<file path="config.mk">
export PLATFORM = ihp-sg13g2
export DESIGN_NAME = hall_decoder
export DESIGN_NICKNAME = d
export VERILOG_FILES = /design/src/rtl/hall_pkg.sv /design/src/rtl/hall_debounce.sv /design/src/rtl/hall_decoder.sv
export SDC_FILE = /design/constraint.sdc
export NUM_CORES = 1
export LEC_CHECK = 0
export ABC_AREA = 1
export BUFFER_PORTS_ARGS = -buffer_cell sg13g2_buf_1
export CAP_MARGIN = 40
export CORE_MARGIN = 20
export CORE_UTILIZATION = 45
export DETAILED_ROUTE_END_ITERATION = 8
export GPL_TIMING_DRIVEN = 0
export PLACE_DENSITY = 0.66
export SLEW_MARGIN = 20
export SYNTH_ARGS = -nofsm -noshare
export SYNTH_HDL_FRONTEND = slang
export SYNTH_SLANG_ARGS = --single-unit
</file>
<file path="constraint.sdc">
create_clock -name clk -period 4.3 [get_ports clk]
set_clock_uncertainty 0.15 [all_clocks]
set_input_delay 0.86 -clock clk [delete_from_list [all_inputs] [get_ports clk]]
set_output_delay 0.86 -clock clk [all_outputs]
set_load 0.005 [all_outputs]
</file>
<file path="src/rtl/hall_pkg.sv">
`default_nettype none
// +--------------------------------------------------------------------------+
// | hall_pkg : shared Hall code mapping, fault indices and direction values   |
// | Rev 1.0                                                                   |
// +--------------------------------------------------------------------------+
package hall_pkg;

  localparam logic [2:0] c_CODE_INV_LO = 3'b000;
  localparam logic [2:0] c_CODE_INV_HI = 3'b111;

  localparam int FLT_INVALID = 0;
  localparam int FLT_JUMP    = 1;

  localparam logic DIR_CW  = 1'b1;
  localparam logic DIR_CCW = 1'b0;

  typedef enum logic [2:0] {
    TR_NONE    = 3'd0,
    TR_INVALID = 3'd1,
    TR_RESYNC  = 3'd2,
    TR_CW      = 3'd3,
    TR_CCW     = 3'd4,
    TR_JUMP    = 3'd5
  } trans_e;

  function automatic logic code_is_valid(input logic [2:0] code);
    return (code != c_CODE_INV_LO) && (code != c_CODE_INV_HI);
  endfunction

  function automatic logic [2:0] hall_sector(input logic [2:0] code);
    logic [2:0] s;
    s = 3'd0;
    case (code)
      3'b001:  s = 3'd0;
      3'b011:  s = 3'd1;
      3'b010:  s = 3'd2;
      3'b110:  s = 3'd3;
      3'b100:  s = 3'd4;
      3'b101:  s = 3'd5;
      default: s = 3'd0;
    endcase
    return s;
  endfunction

  function automatic logic [2:0] sector_next(input logic [2:0] s);
    return (s == 3'd5) ? 3'd0 : s + 3'd1;
  endfunction

  function automatic logic [2:0] sector_prev(input logic [2:0] s);
    return (s == 3'd0) ? 3'd5 : s - 3'd1;
  endfunction

endpackage
`default_nettype wire

</file>
<file path="src/rtl/hall_debounce.sv">
`default_nettype none
// +--------------------------------------------------------------------------+
// | hall_debounce : 3-bit vector glitch filter with a stability counter       |
// | Rev 1.0                                                                   |
// +--------------------------------------------------------------------------+
module hall_debounce #(
  parameter int DEBOUNCE_CYCLES = 16
) (
  input  logic       clk,
  input  logic       rst,
  input  logic [2:0] d_i,
  output logic [2:0] q_o
);

  localparam logic [7:0] c_THRESH = 8'(DEBOUNCE_CYCLES);

  logic [2:0] cand_q;
  logic [2:0] q_q;
  logic [7:0] run_q;
  logic [7:0] run_d;

  // run_d counts consecutive samples of d_i including the current one
  always_comb begin
    run_d = 8'd1;
    if (d_i == cand_q) begin
      run_d = (run_q == 8'hFF) ? run_q : run_q + 8'd1;
    end
  end

  always_ff @(posedge clk or posedge rst) begin
    if (rst) begin
      cand_q <= 3'b000;
      run_q  <= 8'd0;
      q_q    <= 3'b000;
    end else begin
      cand_q <= d_i;
      run_q  <= run_d;
      if (run_d >= c_THRESH) begin
        q_q <= d_i;
      end
    end
  end

  assign q_o = q_q;

endmodule
`default_nettype wire

</file>
<file path="src/rtl/hall_decoder.sv">
`default_nettype none
// +--------------------------------------------------------------------------+
// | hall_decoder : Hall sensor to sector/direction/period/fault decoder.      |
// | Define HALL_DEBOUNCE_EN to insert the glitch filter.  Rev 1.0             |
// +--------------------------------------------------------------------------+
module hall_decoder
  import hall_pkg::*;
#(
  parameter int PERIOD_W        = 20,
  parameter int STALL_CYCLES    = 1000000,
  parameter int DEBOUNCE_CYCLES = 16
) (
  input  logic                clk,
  input  logic                rst,
  input  logic [2:0]          HS,
  input  logic                fault_clr,
  output logic [2:0]          sector,
  output logic                sector_valid,
  output logic                dir,
  output logic                edge_pulse,
  output logic [PERIOD_W-1:0] period,
  output logic                period_valid,
  output logic                stalled,
  output logic [1:0]          fault
);

  localparam logic [PERIOD_W-1:0] c_STALL = PERIOD_W'(STALL_CYCLES);

  logic [2:0]          sync1_q;
  logic [2:0]          sync2_q;
  logic [2:0]          hf;
  logic [2:0]          code_q;
  logic [2:0]          sector_q;
  logic [2:0]          new_sector;
  logic                sector_valid_q;
  logic                dir_q;
  logic                dir_new;
  logic                edge_pulse_q;
  logic                period_valid_q;
  logic                stalled_q;
  logic                have_edge_q;
  logic [PERIOD_W-1:0] period_q;
  logic [PERIOD_W-1:0] cnt_q;
  logic [PERIOD_W-1:0] cnt_inc;
  logic [1:0]          fault_q;
  logic [1:0]          fault_d;
  trans_e              trans;

  always_ff @(posedge clk or posedge rst) begin
    if (rst) begin
      sync1_q <= 3'b000;
      sync2_q <= 3'b000;
    end else begin
      sync1_q <= HS;
      sync2_q <= sync1_q;
    end
  end

`ifdef HALL_DEBOUNCE_EN
  hall_debounce #(
    .DEBOUNCE_CYCLES(DEBOUNCE_CYCLES)
  ) u_debounce (
    .clk (clk),
    .rst (rst),
    .d_i (sync2_q),
    .q_o (hf)
  );
`else
  logic [7:0] unused_debounce;
  assign unused_debounce = 8'(DEBOUNCE_CYCLES);
  assign hf = sync2_q;
`endif

  assign new_sector = hall_sector(hf);
  assign cnt_inc    = (cnt_q == {PERIOD_W{1'b1}}) ? cnt_q : cnt_q + PERIOD_W'(1);

  // Classify the change of the filtered code against the last decoded one
  always_comb begin
    trans = TR_NONE;
    if (hf != code_q) begin
      if (!code_is_valid(hf)) begin
        trans = TR_INVALID;
      end else if (!sector_valid_q) begin
        trans = TR_RESYNC;
      end else if (new_sector == sector_next(sector_q)) begin
        trans = TR_CW;
      end else if (new_sector == sector_prev(sector_q)) begin
        trans = TR_CCW;
      end else begin
        trans = TR_JUMP;
      end
    end
  end

  assign dir_new = (trans == TR_CW) ? DIR_CW : DIR_CCW;

  // A clear and a fresh fault in the same cycle leaves the fresh fault set
  always_comb begin
    fault_d = fault_clr ? 2'b00 : fault_q;
    if (trans == TR_INVALID) fault_d[FLT_INVALID] = 1'b1;
    if (trans == TR_JUMP)    fault_d[FLT_JUMP]    = 1'b1;
  end

  always_ff @(posedge clk or posedge rst) begin
    if (rst) begin
      code_q         <= 3'b000;
      sector_q       <= 3'd0;
      sector_valid_q <= 1'b0;
      dir_q          <= 1'b0;
      edge_pulse_q   <= 1'b0;
      period_q       <= '0;
      period_valid_q <= 1'b0;
      stalled_q      <= 1'b0;
      have_edge_q    <= 1'b0;
      cnt_q          <= '0;
      fault_q        <= 2'b00;
    end else begin
      code_q       <= hf;
      edge_pulse_q <= 1'b0;
      cnt_q        <= cnt_inc;
      fault_q      <= fault_d;
      if (cnt_inc == c_STALL) begin
        stalled_q      <= 1'b1;
        period_valid_q <= 1'b0;
      end
      // Edge handling below overrides a stall that expires in the same cycle
      case (trans)
        TR_INVALID: begin
          sector_valid_q <= 1'b0;
        end
        TR_RESYNC: begin
          sector_q       <= new_sector;
          sector_valid_q <= 1'b1;
        end
        TR_CW, TR_CCW: begin
          sector_q       <= new_sector;
          dir_q          <= dir_new;
          edge_pulse_q   <= 1'b1;
          period_q       <= cnt_inc;
          cnt_q          <= '0;
          period_valid_q <= have_edge_q && (dir_new == dir_q) && !stalled_q;
          stalled_q      <= 1'b0;
          have_edge_q    <= 1'b1;
        end
        TR_JUMP: begin
          sector_q       <= new_sector;
          period_valid_q <= 1'b0;
          cnt_q          <= '0;
          have_edge_q    <= 1'b0;
        end
        default: begin
        end
      endcase
    end
  end

  assign sector       = sector_q;
  assign sector_valid = sector_valid_q;
  assign dir          = dir_q;
  assign edge_pulse   = edge_pulse_q;
  assign period       = period_q;
  assign period_valid = period_valid_q;
  assign stalled      = stalled_q;
  assign fault        = fault_q;

endmodule
`default_nettype wire

</file>
==> impl_metrics.csv, run 1 <==
group,metric,value,unit
clock_tree,postCtsSetupBuffers,0,
global_route,antenna_found_initial,0,
sta,fmax,358,MHz
placement,dp_hpwl,6340,µm
placement,io_buffers,35,
floorplan,tap_cells,0,
worst_setup_path,endpoint_kind,"flop",
worst_setup_path,crit_arrival,2.86,ns
synthesis,synth_cells,287,
global_route,grt_pass1_vias,2152,
synthesis,synth_warnings,1,
pwr,p_leak,339,nW
floorplan,dieArea,21000,µm²
floorplan,initial_utilization,46.5,%
detailed_routing,vias,2021,
clock_tree,clk_latency,0.33,ns
sta,tns,0,ns
cells_and_area,nets,365,
synthesis,syn-cell-area,4960,µm²
worst_setup_path,r2r_start,"cnt_q[0]$_DFF_PP0_",
detailed_routing,wl_per_cell,23.0,µm
run_status,outcome,"finished, violations left",
floorplan,die_y,145,µm
worst_setup_path,worstPathRequired,4.36,ns
sta,layout_min_cycle_time,2.80,ns
sta,worstMarginPinSlew,0.286,ns
floorplan,core-area,10700,µm²
sta,rsz0062_at_grt,"false",
clock_tree,cts_tree,"built",
global_route,grt_first_pass_wirelength,13600,µm
sta,drv_fanout,1,
worst_setup_path,ff2ff_setup_slack,1.50,ns
worst_hold_path,min_path_cells,0,
worst_setup_path,worstPathMaxFanout,8,
floorplan,num_rows,27,
worst_setup_path,cp-start-kind,"flop",
clock_tree,clkSinkCount,60,
synthesis,synth_seq_area_share,59.2,%
synthesis,yosysUniqueCellTypes,23,
clock_tree,ctsHoldBuffers,0,
floorplan,die_w,145,µm
flow_run,cap_violations,0,
cells_and_area,nFillCells,587,
synthesis,synthesis.nets,293,
detailed_routing,ant_nets,0,
pwr,power,0.00170,W
global_route,grt_use_total,5.83,%
worst_hold_path,hp-class,"reg -> reg",
synthesis,yosysTopAreaCell,"dfrbpq_1",
synthesis,ys_seq_elements,60,
worst_setup_path,rr_worst_depth,15,
cells_and_area,final_common_cell,"dfrbpq_1",
floorplan,io_pins,36,
run_status,failed_checks,"max-fanout violations",
detailed_routing,route.detailed.drc,0,
pwr,p_per_area,294,nW/µm²
clock_tree,root_buffer,"buf_4",
clock_tree,cts_resized,0,
sta,hold_violations,0,
cells_and_area,diodes,0,
worst_setup_path,worstReg2RegEnd,"period[0]$_DFFE_PP0P_",
detailed_routing,drt_wl_total,8310,µm
clock_tree,clk_pin_slew,0.03,ns
detailed_routing,drt-pass1-iter-count,4,
synthesis,postSynthAreaPerCell,17.3,µm²
global_route,overflow,0,
cells_and_area,final_cell_mix,"dfrbpq_1, buf_1, nor2_1",
sta,timing.final.crit_share,65.0,%
detailed_routing,via_per_inst,5.60,
clock_tree,h-tree-depth,4,
placement,gp_congestion,0.493,
synthesis,yosysTopAreaCellShare,59.2,%
detailed_routing,drt_iter0_drc,69,
pwr,peakVddDrop,2.24,mV
sta,max_slew_margin,88.6,%
worst_setup_path,path_class,"reg -> reg",
sta,setup_viol,0,
worst_hold_path,holdCritStartpoint,"sync1_q[0]$_DFF_PP0_",
cells_and_area,layout-drive-gt1-share,7.48,%
sta,drv_slew,0,
cells_and_area,area_growth,16.1,%
clock_tree,clockBufferDepth,2,
synthesis,synth_area_leaders,"dfrbpq_1, nor2_1, a21oi_1",
clock_tree,cts_made_buffers,17,
worst_hold_path,min_to,"hf[0]$_DFF_PP0_",
global_route,grt_max_degree,17,
==> cells by family after synthesis <==
kind of cell	count (synthesis)	share of synthesized area, %
AOI/OAI and AO/OA	55	11.0
xor gates and xnor gates	19	5.56
buffers and inverters	44	6.40
DFF	60	59.2
and+or+nand+nor	109	17.8
==> worst max-delay path: stages (launching register included) <==
cell      delay [ns]
dfrbpq_1        0.23
nand2_2         0.10
nor3_2          0.18
nand4_1         0.20
nor3_2          0.13
nand4_1         0.28
nor3_2          0.19
nand3_1         0.15
nor3_2          0.13
nand3_1         0.19
buf_4           0.13
buf_1           0.18
buf_16          0.12
buf_1           0.15
a21oi_2         0.08
a21o_1          0.08
==> Yosys cell counts, drive strengths merged <==
master   n
a21o    11
a21oi   34
buf      8
dfrbpq  60
inv     36
nand2   35
nand2b   6
nand3    9
nand3b   1
nand4    4
nor2    47
nor2b    2
nor3     4
nor4     1
o21ai   10
xnor2   18
xor2     1
==> worst max path at each step <==
stage | startpoint | end | slack, ns | cells past startpoint
finish | cnt_q[0]$_DFF_PP0_ | period[0]$_DFFE_PP0P_ | 1.50 | 15
global route | cnt_q[0]$_DFF_PP0_ | period[0]$_DFFE_PP0P_ | 1.27 | 15
CTS | cnt_q[0]$_DFF_PP0_ | period[0]$_DFFE_PP0P_ | 1.52 | 15
detailed placement | cnt_q[0]$_DFF_PP0_ | period[0]$_DFFE_PP0P_ | 1.53 | 15
global placement | rst | period[17]$_DFFE_PP0P_ | 1.59 | 2
floorplan | rst | cnt_q[0]$_DFF_PP0_ | 2.03 | 1
==> power breakdown <==
part	internal [W]	switching (W)
combinational	0.000120	0.000187
clock	0.000282	0.000157
sequential	0.000912	0.0000384
==> registers in the layout, summed over array words and instances (netlist names) <==
name	flops
sector_valid	1
edge_pulse	1
period	20
sync1_q	3
period_valid	1
dir	1
stalled	1
hf	3
have_edge_q	1
cnt_q	20
sector	3
fault	2
code_q	3
==> area by class of cell <==
| type | count | area (µm²) | share of cell area [%] |
|---|---|---|---|
| Multi-Input combinational cell | 183 | 1710 | 29.6 |
| Sequential cell | 60 | 2940 | 51.0 |
| Clock inverter | 4 | 21.8 | 0.378 |
| Clock buffer | 17 | 392 | 6.80 |
| Buffer | 8 | 120 | 2.08 |
| Timing Repair Buffer | 53 | 385 | 6.68 |
| Inverter | 36 | 198 | 3.43 |
==> routing by layer <==
metal / track usage, % / vias up / wire length [µm]
Metal3: 9.41 / 22 / 3820
Metal5: 0 / - / 0
Metal1: - / 1111 / -
Metal4: 0 / 0 / 124
Metal2: 14.5 / 888 / 4370
==> through the flow <==
step	instance area (µm²)	hold WS, ns	setup WS, ns	std cells	util (%)
global route	5760	0.0517	1.27	361	53.9
CTS	5760	0.0439	1.52	361	53.9
finish	5760	0.0422	1.50	361	53.9
floorplan	4960	0.0336	2.03	287	-
detailed placement	5350	0.0342	1.53	340	50.1
global placement	5220	0.0339	1.59	322	48.8
Power figures use the tool's default switching activity.
==> run 2: changes to the inputs <==
- clock period: 4.3 -> 2.7 ns (I/O delays scaled with it)
==> run 2 against run 1 <==
The flow still finishes with violations (max-fanout violations). Combinational power is 60% higher. Setup slack got worse by 1.3 ns. Clock-buffer cell count is the same. Clock power increased by 60%. Sequential share of layout area shrank 0.48 points. Critical path depth unchanged. Fmax is 12% higher. Register-to-register slack got worse by 1.3 ns. Sequential power up 59%. Utilization rose by 0.51 points. Die area unchanged. Critical endpoint unchanged.
==> impl_metrics.csv, run 2 (synthesis results as in run 1) <==
group,metric,value,unit
run_status,outcome,"finished, violations left",
run_status,failed_checks,"max-fanout violations",
placement,postPlaceCellArea,5350,µm²
cells_and_area,layout-drive-gt1-share,7.88,%
sta,fmax,401,MHz
placement,io_buffers,35,
detailed_routing,ant_nets,0,
cells_and_area,finalInstanceArea,5820,µm²
cells_and_area,utilization,54.5,%
sta,setup_viol,0,
floorplan,initial_utilization,46.5,%
worst_setup_path,rr_worst_depth,15,
detailed_routing,route.detailed.drc,0,
clock_tree,cts_tree,"built",
detailed_routing,drt_iter0_drc,82,
floorplan,die_y,145,µm
clock_tree,clockBufferDepth,2,
floorplan,tap_cells,0,
worst_hold_path,min_path_cells,0,
placement,gp_congestion,0.493,
detailed_routing,drt_wl_total,8420,µm
floorplan,die_w,145,µm
sta,layout_min_cycle_time,2.49,ns
worst_setup_path,worstPathMaxFanout,8,
global_route,grt_first_pass_wirelength,13600,µm
sta,max_slew_margin,90.2,%
clock_tree,clk_latency,0.33,ns
cells_and_area,final_common_cell,"buf_1",
worst_setup_path,endpoint_kind,"flop",
worst_hold_path,hp-class,"reg -> reg",
worst_setup_path,worstPathRequired,2.76,ns
floorplan,core-area,10700,µm²
sta,worstMarginPinSlew,0.245,ns
global_route,grt_pass1_vias,2156,
floorplan,dieArea,21000,µm²
worst_setup_path,path_class,"reg -> reg",
clock_tree,clk_pin_slew,0.03,ns
clock_tree,root_buffer,"buf_4",
floorplan,io_pins,36,
sta,timing.final.crit_share,92.3,%
floorplan,num_rows,27,
sta,drv_fanout,1,
cells_and_area,area_growth,17.2,%
clock_tree,clkSinkCount,60,
cells_and_area,final_cell_mix,"buf_1, dfrbpq_1, nor2_1",
clock_tree,h-tree-depth,4,
detailed_routing,drt-pass1-iter-count,4,
cells_and_area,diodes,0,
worst_setup_path,cp-start-kind,"flop",
sta,drv_slew,0,
worst_setup_path,crit_arrival,2.55,ns
flow_run,cap_violations,0,
sta,hold_violations,0,
global_route,grt_max_degree,17,
clock_tree,ctsHoldBuffers,0,
placement,dp_hpwl,6340,µm
cells_and_area,nets,372,
global_route,antenna_found_initial,0,
global_route,overflow,0,
detailed_routing,vias,2068,
pwr,power,0.00270,W
detailed_routing,wl_per_cell,22.9,µm
pwr,p_per_area,465,nW/µm²
global_route,grt_use_total,5.85,%
detailed_routing,via_per_inst,5.62,
pwr,p_leak,336,nW
clock_tree,cts_made_buffers,17,
pwr,peakVddDrop,3.54,mV
run 2: cell types whose count changed in the layout (fill, tap and decap cells not counted):
cell	delta
buf_2	+2
buf_1	+5
run 2: worst paths after layout:
path,slack (ns),end,from
setup / recovery,0.21,period[0]$_DFFE_PP0P_,cnt_q[0]$_DFF_PP0_
hold reg to reg,0.04,hf[0]$_DFF_PP0_,sync1_q[0]$_DFF_PP0_
hold / removal,0.04,hf[0]$_DFF_PP0_,sync1_q[0]$_DFF_PP0_
max in group asynchronous,1.35,cnt_q[3]$_DFF_PP0_,rst
min in group asynchronous,0.45,period[5]$_DFFE_PP0P_,rst
setup reg to reg,0.21,period[0]$_DFFE_PP0P_,cnt_q[0]$_DFF_PP0_
run 2: where the power goes:
| part | switching, W | internal, W | total [W] |
|---|---|---|---|
| Combinational | 0.000299 | 0.000192 | 0.000491 |
| Clock | 0.000252 | 0.000449 | 0.000701 |
| Sequential | 0.0000608 | 0.00145 | 0.00151 |
| Total | 0.000611 | 0.00209 | 0.00270 |
run 2: critical path, stage by stage (launching register included):
cell and delay (ns):
dfrbpq_1 0.23, nand2_2 0.10, nor3_2 0.18, nand4_1 0.21, nor3_2 0.13, nand4_1 0.18, nor3_2 0.15, nand3_1 0.14
nor3_2 0.13, nand3_1 0.14, buf_4 0.11, buf_2 0.13, buf_16 0.10, buf_2 0.12, a21oi_2 0.07, a21o_1 0.08
run 2: layer usage:
metal	part of all wire [%]	wire, µm	GRT usage (%)	vias to the layer above
Metal2	53	4460	14.5	923
Metal5	0	0	0	-
Metal3	46	3870	9.46	18
Metal4	1.1	89	0	0
Metal1	-	-	-	1127
run 2: repair_timing:
item | in CTS | in global routing
setup endpoints to repair | 8 | 8
pin swaps | 1 | 6
setup buffers | 1 | 6
gates resized for setup | 0 | 2
run 2: per-stage QoR:
stage	hold WS (ns)	TNS, ns	instances	worst slack, ns
after floorplan	0.0336	0	287	0.678
after global placement	0.0339	0	322	0.309
after detailed placement	0.0342	-0.107	340	-0.0718
after CTS	0.0439	0	362	0.00882
after global routing	0.0517	-0.00640	368	-0.00640
final	0.0422	0	368	0.207
run 2: cell type report:
type                            instances  area, µm²
Inverter                               36        198
Buffer                                  8        120
Clock inverter                          4       21.8
Multi-Input combinational cell        183       1710
Timing Repair Buffer                   60        439
Sequential cell                        60       2940
Clock buffer                           17        392
Fill cell                             581       4860
==> run 3: changes to the inputs <==
- CORE_ASPECT_RATIO: not set -> 1.5
==> run 3 against run 2 <==
The flow still finishes with violations (max-fanout violations). Non-clock buffer count shrank 2. Utilization is essentially flat. Critical path depth grew 1. Design area shrank 0.25%. Setup slack gained 0.019 ns. Sequential power is essentially flat. Critical path type unchanged.
==> impl_metrics.csv, run 3 (synthesis results as in run 1) <==
group,metric,value,unit
cells_and_area,finalInstanceArea,5800,µm²
cells_and_area,layout-drive-gt1-share,7.92,%
detailed_routing,via_per_inst,5.61,
sta,timing.final.crit_share,91.6,%
sta,tns,0,ns
worst_setup_path,endpoint_kind,"flop",
clock_tree,ctsHoldBuffers,0,
cells_and_area,final_cell_mix,"buf_1, dfrbpq_1, nor2_1",
floorplan,io_pins,36,
global_route,grt_pass1_vias,2078,
worst_setup_path,cp-start-kind,"flop",
global_route,grt_use_total,5.80,%
sta,drv_slew,0,
detailed_routing,drt_wl_total,8190,µm
detailed_routing,wl_per_cell,22.4,µm
detailed_routing,drt_iter0_drc,89,
run_status,failed_checks,"max-fanout violations",
worst_setup_path,worstPathMaxFanout,8,
pwr,p_leak,331,nW
clock_tree,clk_latency,0.33,ns
pwr,p_comb_share,18.1,%
global_route,overflow,0,
clock_tree,clk_pin_slew,0.03,ns
pwr,power.clock.fraction,25.8,%
cells_and_area,area_growth,16.9,%
cells_and_area,diodes,0,
global_route,antenna_found_initial,0,
detailed_routing,drt-pass1-iter-count,4,
sta,fmax,404,MHz
placement,postPlaceCellArea,5350,µm²
sta,drv_fanout,1,
cells_and_area,nFillCells,613,
placement,io_buffers,35,
global_route,grt_max_degree,17,
pwr,power,0.00270,W
worst_hold_path,hp-class,"reg -> reg",
sta,rsz0062_at_grt,"false",
detailed_routing,route.detailed.drc,0,
placement,dp_hpwl,6420,µm
floorplan,num_rows,33,
clock_tree,root_buffer,"buf_4",
clock_tree,cts_tree,"built",
sta,setup_viol,0,
sta,whs,0.0422,ns
sta,max_slew_margin,90.7,%
sta,worstMarginPinSlew,0.233,ns
placement,gp_congestion,0.474,
pwr,switching_power,0.000603,W
pwr,seq_power_share,56.1,%
worst_setup_path,path_class,"reg -> reg",
detailed_routing,vias,2054,
sta,layout_min_cycle_time,2.47,ns
floorplan,core-area,10700,µm²
floorplan,dieArea,21200,µm²
sta,hold_violations,0,
pwr,p_sw_share,22.4,%
cells_and_area,final_common_cell,"buf_1",
floorplan,die_w,126,µm
flow_run,cap_violations,0,
clock_tree,h-tree-depth,4,
floorplan,initial_utilization,46.6,%
worst_setup_path,crit_arrival,2.53,ns
cells_and_area,nets,370,
clock_tree,clockBufferDepth,2,
global_route,grt_first_pass_wirelength,13100,µm
clock_tree,cts_made_buffers,17,
floorplan,die_y,169,µm
worst_setup_path,worstPathRequired,2.76,ns
run_status,outcome,"finished, violations left",
clock_tree,clkSinkCount,60,
pwr,peakVddDrop,4.22,mV
detailed_routing,ant_nets,0,
pwr,intPower,0.00209,W
floorplan,tap_cells,0,
pwr,p_per_area,465,nW/µm²
## run 3: cell count changes in the layout (fill, tap and decap cells not counted), sizes merged
cell  previous run  this run
buf             85        83
## run 3: final timing paths
| path | to | cells after the start | slack (ns) | startpoint |
|---|---|---|---|---|
| setup / recovery | period[0]$_DFFE_PP0P_ | 16 | 0.23 | cnt_q[0]$_DFF_PP0_ |
| hold / removal | hf[2]$_DFF_PP0_ | 0 | 0.04 | sync1_q[2]$_DFF_PP0_ |
| setup reg to reg | period[0]$_DFFE_PP0P_ | 16 | 0.23 | cnt_q[0]$_DFF_PP0_ |
| hold reg to reg | hf[2]$_DFF_PP0_ | 0 | 0.04 | sync1_q[2]$_DFF_PP0_ |
| max in group asynchronous | dir$_DFFE_PP0P_ | 6 | 1.29 | rst |
| min in group asynchronous | stalled$_DFFE_PP0P_ | 4 | 0.56 | rst |
## run 3: power by group through the flow
| stage | registers, W | logic, W | clock network [W] |
|---|---|---|---|
| 2_1_floorplan | 0.00152 | 0.000293 | 0 |
| 3_3_place_gp | 0.00152 | 0.000451 | 0 |
| 3_5_place_dp | 0.00153 | 0.000496 | 0 |
| 4_1_cts | 0.00152 | 0.000499 | 0.000712 |
| 5_1_grt | 0.00153 | 0.000559 | 0.000753 |
| 6_report | 0.00151 | 0.000488 | 0.000695 |
## run 3: final cells by class
cell class	instances	area, µm²	share of cell area [%]
buffer	8	120	2.06
clock buffer	17	392	6.76
clock inverter	4	21.8	0.375
inverter	36	198	3.41
multi-input combinational	183	1710	29.4
sequential	60	2940	50.7
timing repair buffer	58	425	7.32
## run 3: routing by layer
layer   wire [µm]  global-route usage [%]
Metal5          0                       0
Metal2       4810                    15.7
Metal4        118                       0
Metal3       3250                    8.39
## run 3: repair_timing
item / 4_1_cts / 5_1_grt
setup buffers: 0 / 4
endpoints found under the setup margin: 0 / 8
endpoints found under the hold margin: 0 / 0
resized for setup: 0 / 1
## run 3: per-stage QoR
step | instances | util, % | worst slack [ns]
after floorplan | 287 | - | 0.678
after global placement | 322 | 48.9 | 0.338
after detailed placement | 341 | 50.2 | 0.0338
after CTS | 362 | 54.1 | 0.0213
after global routing | 366 | 54.4 | 0.0131
final | 366 | 54.4 | 0.226
## run 3: critical path, stage by stage (launching register included)
cell      delay (ns)
dfrbpq_1        0.23
nand2_2         0.08
nor3_2          0.16
nand4_1         0.20
nor3_2          0.13
nand4_1         0.13
buf_2           0.12
nor3_2          0.11
nand3_1         0.14
nor3_2          0.13
nand3_1         0.14
buf_4           0.11
buf_2           0.13
buf_16          0.10
buf_1           0.15
a21oi_2         0.08
a21o_1          0.07
